File: config.mk
export PLATFORM = asap7
export DESIGN_NAME = dcache
export DESIGN_NICKNAME = d
export VERILOG_FILES = /design/src/rtl/dcache.sv
export SDC_FILE = /design/constraint.sdc
export NUM_CORES = 2
export LEC_CHECK = 0
export ABC_AREA = 1
export ABC_CLOCK_PERIOD_IN_PS = 460
export BUFFER_PORTS_ARGS = -buffer_cell BUFx3_ASAP7_75t_R
export CAP_MARGIN = 20
export CORE_ASPECT_RATIO = 1.75
export CORE_MARGIN = 1
export CORE_UTILIZATION = 47
export CORNER = BC
export DETAILED_ROUTE_END_ITERATION = 7
export GPL_ROUTABILITY_DRIVEN = 0
export PLACE_DENSITY = 0.65
export SLEW_MARGIN = 10
export SYNTH_ARGS = -nofsm -noshare
export SYNTH_HDL_FRONTEND = slang
export SYNTH_SLANG_ARGS = --single-unit
export TNS_END_PERCENT = 10
File: constraint.sdc
# times in ps, capacitances in fF
create_clock -name clk -period 460 [get_ports clk]
set_clock_uncertainty 10 [all_clocks]
set_input_delay 69 -clock clk [delete_from_list [all_inputs] [get_ports clk]]
set_output_delay 69 -clock clk [all_outputs]
set_load 10 [all_outputs]
File: src/rtl/dcache.sv
// Direct-mapped, write-back, write-allocate data cache with line-wide mem port and hit/miss counters.
// Optional DCACHE_FLUSH_EN adds flush_i/flush_done_o and a walk that writes back dirty lines.
module dcache #(
  parameter int unsigned NUM_LINES  = 4,
  parameter int unsigned LINE_BYTES = 16,
  parameter int unsigned ADDR_WIDTH = 32,
  parameter int unsigned DATA_WIDTH = 32
) (
  input  logic                    clk,
  input  logic                    rst,
`ifdef DCACHE_FLUSH_EN
  input  logic                    flush_i,
  output logic                    flush_done_o,
`endif
  input  logic                    req_valid_i,
  input  logic                    req_we_i,
  input  logic                    req_size_i,
  input  logic [ADDR_WIDTH-1:0]   req_addr_i,
  input  logic [DATA_WIDTH-1:0]   req_wdata_i,
  output logic                    resp_valid_o,
  output logic [DATA_WIDTH-1:0]   resp_rdata_o,
  output logic                    mem_rd_req_o,
  output logic                    mem_wr_req_o,
  output logic [ADDR_WIDTH-1:0]   mem_addr_o,
  output logic [LINE_BYTES*8-1:0] mem_wr_data_o,
  input  logic                    mem_data_valid_i,
  input  logic [LINE_BYTES*8-1:0] mem_data_i,
  input  logic                    mem_wr_done_i,
  output logic [31:0]             hit_cnt_o,
  output logic [31:0]             miss_cnt_o
);

  localparam int unsigned Off   = $clog2(LINE_BYTES);
  localparam int unsigned Idx   = $clog2(NUM_LINES);
  localparam int unsigned TagW  = ADDR_WIDTH - Off - Idx;
  localparam int unsigned LineW = LINE_BYTES * 8;

`ifdef DCACHE_FLUSH_EN
  typedef enum logic [2:0] {
    StIdle, StLookup, StWriteback, StRefill, StResp, StFlush, StFlushWb, StFlushDone
  } state_e;
  logic [Idx-1:0] flush_idx_q, flush_idx_d;
`else
  typedef enum logic [2:0] {StIdle, StLookup, StWriteback, StRefill, StResp} state_e;
`endif

  state_e                state_q, state_d;
  logic                  we_q, we_d, size_q, size_d, first_q, first_d;
  logic [ADDR_WIDTH-1:0] addr_q, addr_d;
  logic [DATA_WIDTH-1:0] wdata_q, wdata_d, rdata_q, rdata_d;
  logic [31:0]           hit_cnt_q, hit_cnt_d, miss_cnt_q, miss_cnt_d;
  logic [NUM_LINES-1:0]  valid_q, valid_d, dirty_q, dirty_d;
  logic [TagW-1:0]       tag_q  [NUM_LINES];
  logic [TagW-1:0]       tag_d  [NUM_LINES];
  logic [LineW-1:0]      data_q [NUM_LINES];
  logic [LineW-1:0]      data_d [NUM_LINES];

  logic [Idx-1:0]  idx;
  logic [TagW-1:0] tag;
  logic [Off-1:0]  boff;
  logic [Off-3:0]  word_sel;
  logic            hit;

  assign idx      = addr_q[Off+Idx-1:Off];
  assign tag      = addr_q[ADDR_WIDTH-1:Off+Idx];
  assign boff     = addr_q[Off-1:0];
  assign word_sel = addr_q[Off-1:2];
  assign hit      = valid_q[idx] && (tag_q[idx] == tag);

  always_ff @(posedge clk) begin
    if (!rst) begin
      state_q    <= StIdle;
      valid_q    <= '0;
      dirty_q    <= '0;
      hit_cnt_q  <= '0;
      miss_cnt_q <= '0;
      rdata_q    <= '0;
      first_q    <= 1'b0;
    end else begin
      state_q    <= state_d;
      valid_q    <= valid_d;
      dirty_q    <= dirty_d;
      hit_cnt_q  <= hit_cnt_d;
      miss_cnt_q <= miss_cnt_d;
      rdata_q    <= rdata_d;
      first_q    <= first_d;
    end
  end

  // Request latch and line storage are not cleared by reset; only gated so a reset cycle is inert.
  always_ff @(posedge clk) begin
    if (rst) begin
      we_q    <= we_d;
      size_q  <= size_d;
      addr_q  <= addr_d;
      wdata_q <= wdata_d;
      tag_q   <= tag_d;
      data_q  <= data_d;
`ifdef DCACHE_FLUSH_EN
      flush_idx_q <= flush_idx_d;
`endif
    end
  end

  always_comb begin
    state_d    = state_q;
    we_d       = we_q;
    size_d     = size_q;
    addr_d     = addr_q;
    wdata_d    = wdata_q;
    first_d    = first_q;
    rdata_d    = rdata_q;
    hit_cnt_d  = hit_cnt_q;
    miss_cnt_d = miss_cnt_q;
    valid_d    = valid_q;
    dirty_d    = dirty_q;
    tag_d      = tag_q;
    data_d     = data_q;
`ifdef DCACHE_FLUSH_EN
    flush_idx_d = flush_idx_q;
`endif
    unique case (state_q)
      StIdle: begin
`ifdef DCACHE_FLUSH_EN
        if (flush_i) begin
          flush_idx_d = '0;
          state_d     = StFlush;
        end else
`endif
        if (req_valid_i) begin
          we_d    = req_we_i;
          size_d  = req_size_i;
          addr_d  = req_addr_i;
          wdata_d = req_wdata_i;
          first_d = 1'b1;
          state_d = StLookup;
        end
      end
      StLookup: begin
        first_d = 1'b0;
        if (hit) begin
          if (first_q) hit_cnt_d = hit_cnt_q + 32'd1;
          rdata_d = '0;
          if (we_q) begin
            if (size_q) data_d[idx][{word_sel, 5'b0} +: DATA_WIDTH] = wdata_q;
            else        data_d[idx][{boff, 3'b0} +: 8] = wdata_q[7:0];
            dirty_d[idx] = 1'b1;
          end else if (size_q) begin
            rdata_d = data_q[idx][{word_sel, 5'b0} +: DATA_WIDTH];
          end else begin
            rdata_d = {{(DATA_WIDTH-8){1'b0}}, data_q[idx][{boff, 3'b0} +: 8]};
          end
          state_d = StResp;
        end else begin
          if (first_q) miss_cnt_d = miss_cnt_q + 32'd1;
          state_d = (valid_q[idx] && dirty_q[idx]) ? StWriteback : StRefill;
        end
      end
      StWriteback: if (mem_wr_done_i) state_d = StRefill;
      StRefill: begin
        if (mem_data_valid_i) begin
          data_d[idx]  = mem_data_i;
          tag_d[idx]   = tag;
          valid_d[idx] = 1'b1;
          dirty_d[idx] = 1'b0;
          state_d      = StLookup;
        end
      end
      StResp: state_d = StIdle;
`ifdef DCACHE_FLUSH_EN
      StFlush: begin
        if (valid_q[flush_idx_q] && dirty_q[flush_idx_q]) state_d = StFlushWb;
        else if (flush_idx_q == Idx'(NUM_LINES - 1))      state_d = StFlushDone;
        else flush_idx_d = flush_idx_q + 1'b1;
      end
      StFlushWb: begin
        if (mem_wr_done_i) begin
          dirty_d[flush_idx_q] = 1'b0;
          if (flush_idx_q == Idx'(NUM_LINES - 1)) begin
            state_d = StFlushDone;
          end else begin
            flush_idx_d = flush_idx_q + 1'b1;
            state_d     = StFlush;
          end
        end
      end
      StFlushDone: state_d = StIdle;
`endif
      default: state_d = StIdle;
    endcase
  end

  always_comb begin
    resp_valid_o  = 1'b0;
    resp_rdata_o  = '0;
    mem_rd_req_o  = 1'b0;
    mem_wr_req_o  = 1'b0;
    mem_addr_o    = '0;
    mem_wr_data_o = '0;
`ifdef DCACHE_FLUSH_EN
    flush_done_o  = 1'b0;
`endif
    case (state_q)
      StWriteback: begin
        mem_wr_req_o  = 1'b1;
        mem_addr_o    = {tag_q[idx], idx, {Off{1'b0}}};
        mem_wr_data_o = data_q[idx];
      end
      StRefill: begin
        mem_rd_req_o = 1'b1;
        mem_addr_o   = {tag, idx, {Off{1'b0}}};
      end
      StResp: begin
        resp_valid_o = 1'b1;
        resp_rdata_o = rdata_q;
      end
`ifdef DCACHE_FLUSH_EN
      StFlushWb: begin
        mem_wr_req_o  = 1'b1;
        mem_addr_o    = {tag_q[flush_idx_q], flush_idx_q, {Off{1'b0}}};
        mem_wr_data_o = data_q[flush_idx_q];
      end
      StFlushDone: flush_done_o = 1'b1;
`endif
      default: ;
    endcase
  end

  assign hit_cnt_o  = hit_cnt_q;
  assign miss_cnt_o = miss_cnt_q;

endmodule

==> PnR_summary.wiki <==
{| class="wikitable"
! Metric !! Value
|-
| Status || finished, violations left
|-
| Violations in the final reports || negative setup slack
|-
| Placeable core region || 0.00183 mm²
|-
| Fraction of the cycle the final worst path needs || 1.06
|-
| Hold Fails Final Rpt || 0
|-
| Register clock-pin slew on the reported worst setup and hold paths || 19 ps
|-
| Clock tree from TritonCTS || done
|-
| Critical path arrival || 407 ps
|-
| Post-detailed-routing wire length || 29.1 mm
|-
| Global-route wire length before repair || 39.7 mm
|-
| Pre-antenna DRT Iters || 8
|-
| Summed instance area of the synthesized netlist || 865 µm²
|-
| Power Dens Cells || 13900 mW/mm²
|-
| Count of maximum capacitance violations || 0
|-
| Normalized max-slew margin || 0.268
|-
| Die Outline Area || 0.00202 mm²
|-
| Number of instances in the placed design || 7541
|-
| Register bit total from synthesis || 790
|-
| Ys async rst share || 0
|-
| Worst EP required || 381 ps
|-
| Final ANT Viol Nets || 0
|-
| Internal reg-to-reg setup slack || -4 ps
|-
| Primary flip-flop cell chosen by synthesis mapping || DFFHQNx1_ASAP7_75t_R
|-
| Number of standard cells in the final layout excluding fillers || 7781
|-
| Vias per cell || 8.76
|-
| Number of placement rows || 209
|-
| Leading cell types by total area after synthesis || DFFHQNx1_ASAP7_75t_R 27%, OAI21x1_ASAP7_75t_R 9.1%, NAND3x1_ASAP7_75t_R 6.8%
|-
| Library cell with the largest summed area after synthesis || DFFHQNx1_ASAP7_75t_R
|-
| Area used by sequential logic in the layout || 230 µm²
|-
| Pin slew with the least headroom to its limit || 234 ps
|-
| Number of instances on the worst hold path || 3
|-
| IO buf count || 453
|-
| Total inserted antenna cells || 0
|-
| Post-Route Utilization || 0.512
|-
| IR drop worst, VDD || 7980 µV
|-
| Horizontal extent of the die || 34.4 µm
|-
| Most frequently used cell type in the post-synthesis netlist || INVx1_ASAP7_75t_R
|-
| Class of the tightest hold or removal check || in2reg
|-
| Aggregate global routing overflow || 0
|-
| Crit Path Max Fanout || 25
|-
| Share of final-layout standard cells stronger than drive strength 1 || 0.265
|-
| Pre-CTS setup slack || 14.7 ps
|-
| DRC marker count from the first detailed-route iteration || 1790
|-
| Unrepaired setup endpoints after global routing || yes
|-
| Worst R2R Start || addr_q[4]$_DFFE_PP_
|-
| Worst reg2reg path endpoint || hit_cnt_o[9]$_SDFFE_PN0P_
|-
| Worst-Skew Late Latency || 77 ps
|-
| Post-synthesis sequential area ratio || 0.266
|-
| Number of distinct standard cells referenced by the synthesized netlist || 40
|-
| Maximum number of pins on one net before global-route repair || 95
|-
| End point of the most critical hold path || addr_q[3]$_DFFE_PP_
|-
| Layout Nets || 7427
|-
| Synth-to-Final Area Change || 8.31%
|-
| Clock sink total || 790
|-
| Fmax achieved || 2060 MHz
|-
| Total power draw || 13.0 mW
|-
| Number of ports placed on the die boundary || 458
|-
| Number of pins exceeding their max-slew limit in the final report || 0
|-
| Post-DP HPWL || 22.3 mm
|-
| Share of Yosys cell area claimed by the top area cell type || 0.266
|-
| Setup WS post-layout || -25.7 ps
|-
| Kind of start point of the critical path || register
|-
| Vertical extent of the die || 58.7 µm
|-
| Mean routed wirelength per cell || 3.74 µm
|-
| Maximum clock insertion buffer count || 3
|-
| Static leakage || 621 nW
|-
| Commonest cells in the netlist || 901 x INVx1_ASAP7_75t_R, 790 x DFFHQNx1_ASAP7_75t_R, 676 x OAI21x1_ASAP7_75t_R
|-
| Synth Warn # || 1
|-
| Fill cell count || 9399
|-
| Overall global routing resource usage || 0.164
|-
| Shortest clock period the worst path allows after layout || 486 ps
|-
| Via Count || 68200
|-
| Starting density of the core || 0.473
|-
| # DRC || 0
|-
| WS Path Type || reg2out
|-
| Worst Reg-to-Reg Cells || 19
|-
| Multi-input combinational cell area || 543 µm²
|-
| Num CTS Buffers || 41
|-
| Via count of the first global-routing pass || 59400
|-
| Count of mapped cells out of synthesis || 6859
|-
| Endpoints failing setup || 105
|-
| Root buffer selected by CTS || BUFx16f_ASAP7_75t_R
|-
| Number of levels in the clock H-tree || 2
|-
| Critical path endpoint category || output port
|-
| Average size of a mapped cell || 0.126 µm²
|-
| Hold wc startpoint || req_addr_i[3]
|}
-- worst max-delay path by stage --
stage	end	startpoint	cells after the start
2_1_floorplan	data_q[184]$_DFFE_PP_	addr_q[4]$_DFFE_PP_	18
3_3_place_gp	data_q[485]$_DFFE_PP_	addr_q[4]$_DFFE_PP_	11
3_5_place_dp	data_q[482]$_DFFE_PP_	addr_q[4]$_DFFE_PP_	11
4_1_cts	mem_wr_data_o[96]	addr_q[4]$_DFFE_PP_	9
5_1_grt	mem_wr_data_o[83]	addr_q[4]$_DFFE_PP_	10
6_report	mem_wr_data_o[92]	addr_q[4]$_DFFE_PP_	9
-- repair_timing --
item	CTS	global route
hold buffers	120	0
gates resized for setup	43	26
pin swaps	4	11
endpoints found under the setup margin	128	137
endpoints found under the hold margin	67	0
cloned	3	7
setup buffers	13	26
-- placed cells by master (no fill, tap or decap), types with 11 or more instances in the layout --
| cell type | n |
|---|---|
| NAND2x1_ASAP7_75t_R | 614 |
| AO32x1_ASAP7_75t_R | 322 |
| OA21x2_ASAP7_75t_R | 184 |
| OA211x2_ASAP7_75t_R | 11 |
| NAND3x1_ASAP7_75t_R | 368 |
| DFFHQNx1_ASAP7_75t_R | 788 |
| AOI221x1_ASAP7_75t_R | 48 |
| XOR2x2_ASAP7_75t_R | 48 |
| NAND2x2_ASAP7_75t_R | 181 |
| BUFx24_ASAP7_75t_R | 42 |
| OAI21x1_ASAP7_75t_R | 676 |
| NOR2x2_ASAP7_75t_R | 27 |
| AOI22x1_ASAP7_75t_R | 57 |
| NAND3x2_ASAP7_75t_R | 181 |
| NOR2x1_ASAP7_75t_R | 415 |
| AND5x1_ASAP7_75t_R | 41 |
| AO22x1_ASAP7_75t_R | 128 |
| BUFx2_ASAP7_75t_R | 127 |
| BUFx3_ASAP7_75t_R | 701 |
| BUFx6f_ASAP7_75t_R | 70 |
| AOI21x1_ASAP7_75t_R | 113 |
| INVx1_ASAP7_75t_R | 897 |
| AO221x1_ASAP7_75t_R | 185 |
| AND3x1_ASAP7_75t_R | 318 |
| AO21x1_ASAP7_75t_R | 343 |
| AND2x2_ASAP7_75t_R | 268 |
-- sequential cells by signal, summed over array words and instances (netlist names) --
| signal | cells |
|---|---|
| dirty_q | 4 |
| valid_q | 4 |
| tag_q | 104 |
| size_q | 1 |
| hit_cnt_o | 32 |
| miss_cnt_o | 32 |
| rdata_q | 32 |
| addr_q | 32 |
| wdata_q | 32 |
| first_q | 1 |
| we_q | 1 |
| data_q | 512 |
| state_q | 3 |
-- layer usage --
metal | part of all wire | track usage | vias up | wire length, µm
M4 | 0.12 | 0.0455 | 835 | 3470
M6 | 0.00031 | 0 | 2 | 9
M3 | 0.52 | 0.362 | 5676 | 15000
M7 | 0.00027 | 0.000486 | - | 8
M5 | 0.070 | 0.0694 | 16 | 2030
M1 | - | - | 24100 | -
M2 | 0.29 | 0.316 | 37600 | 8580
-- power by group --
group	internal [mW]	switching, mW
Clock	1.43	1.01
Combinational	2.00	4.71
Sequential	3.54	0.334
-- per-stage QoR --
stage / area, µm² / TNS [ps] / hold WS, ps
2_1_floorplan: 865 / 0 / 29.0
3_3_place_gp: 898 / 0 / 30.3
3_5_place_dp: 898 / 0 / 30.4
4_1_cts: 933 / -50.1 / 0.0693
5_1_grt: 937 / -844 / 4.07
6_report: 937 / -826 / 8.50
-- layout make-up --
type,instances,share of cell area
Timing Repair Buffer,911,0.0902
Clock inverter,12,0.00140
Timing Repair inverter,1,0.0000934
Multi-Input combinational cell,4575,0.580
Sequential cell,790,0.246
Clock buffer,61,0.0232
Tie cell,4,0.000187
Tap cell,523,0.0163
Inverter,904,0.0426
-- kinds of logic (layout without fill, tap and decap cells) --
group | Yosys count | in the layout | synth area share
buffers and inverters | 1495 | 1889 | 0.107
XOR/XNOR | 48 | 48 | 0.00890
flip-flops | 790 | 790 | 0.266
AO/OA/AOI/OAI | 2083 | 2083 | 0.282
other | 1 | 4 | 0.0000506
AND/OR/NAND/NOR | 2442 | 2444 | 0.336
-- worst max-delay path: stages, from the launching register on --
cell	delay, ps
DFFHQNx3_ASAP7_75t_R	56
BUFx6f_ASAP7_75t_R	19
INVx8_ASAP7_75t_R	8
NOR2x2_ASAP7_75t_R	37
BUFx5_ASAP7_75t_R	33
AOI22x1_ASAP7_75t_R	29
OA21x2_ASAP7_75t_R	22
OAI21x1_ASAP7_75t_R	11
AND2x2_ASAP7_75t_R	21
BUFx3_ASAP7_75t_R	22
(Power assumes the default switching activity.)
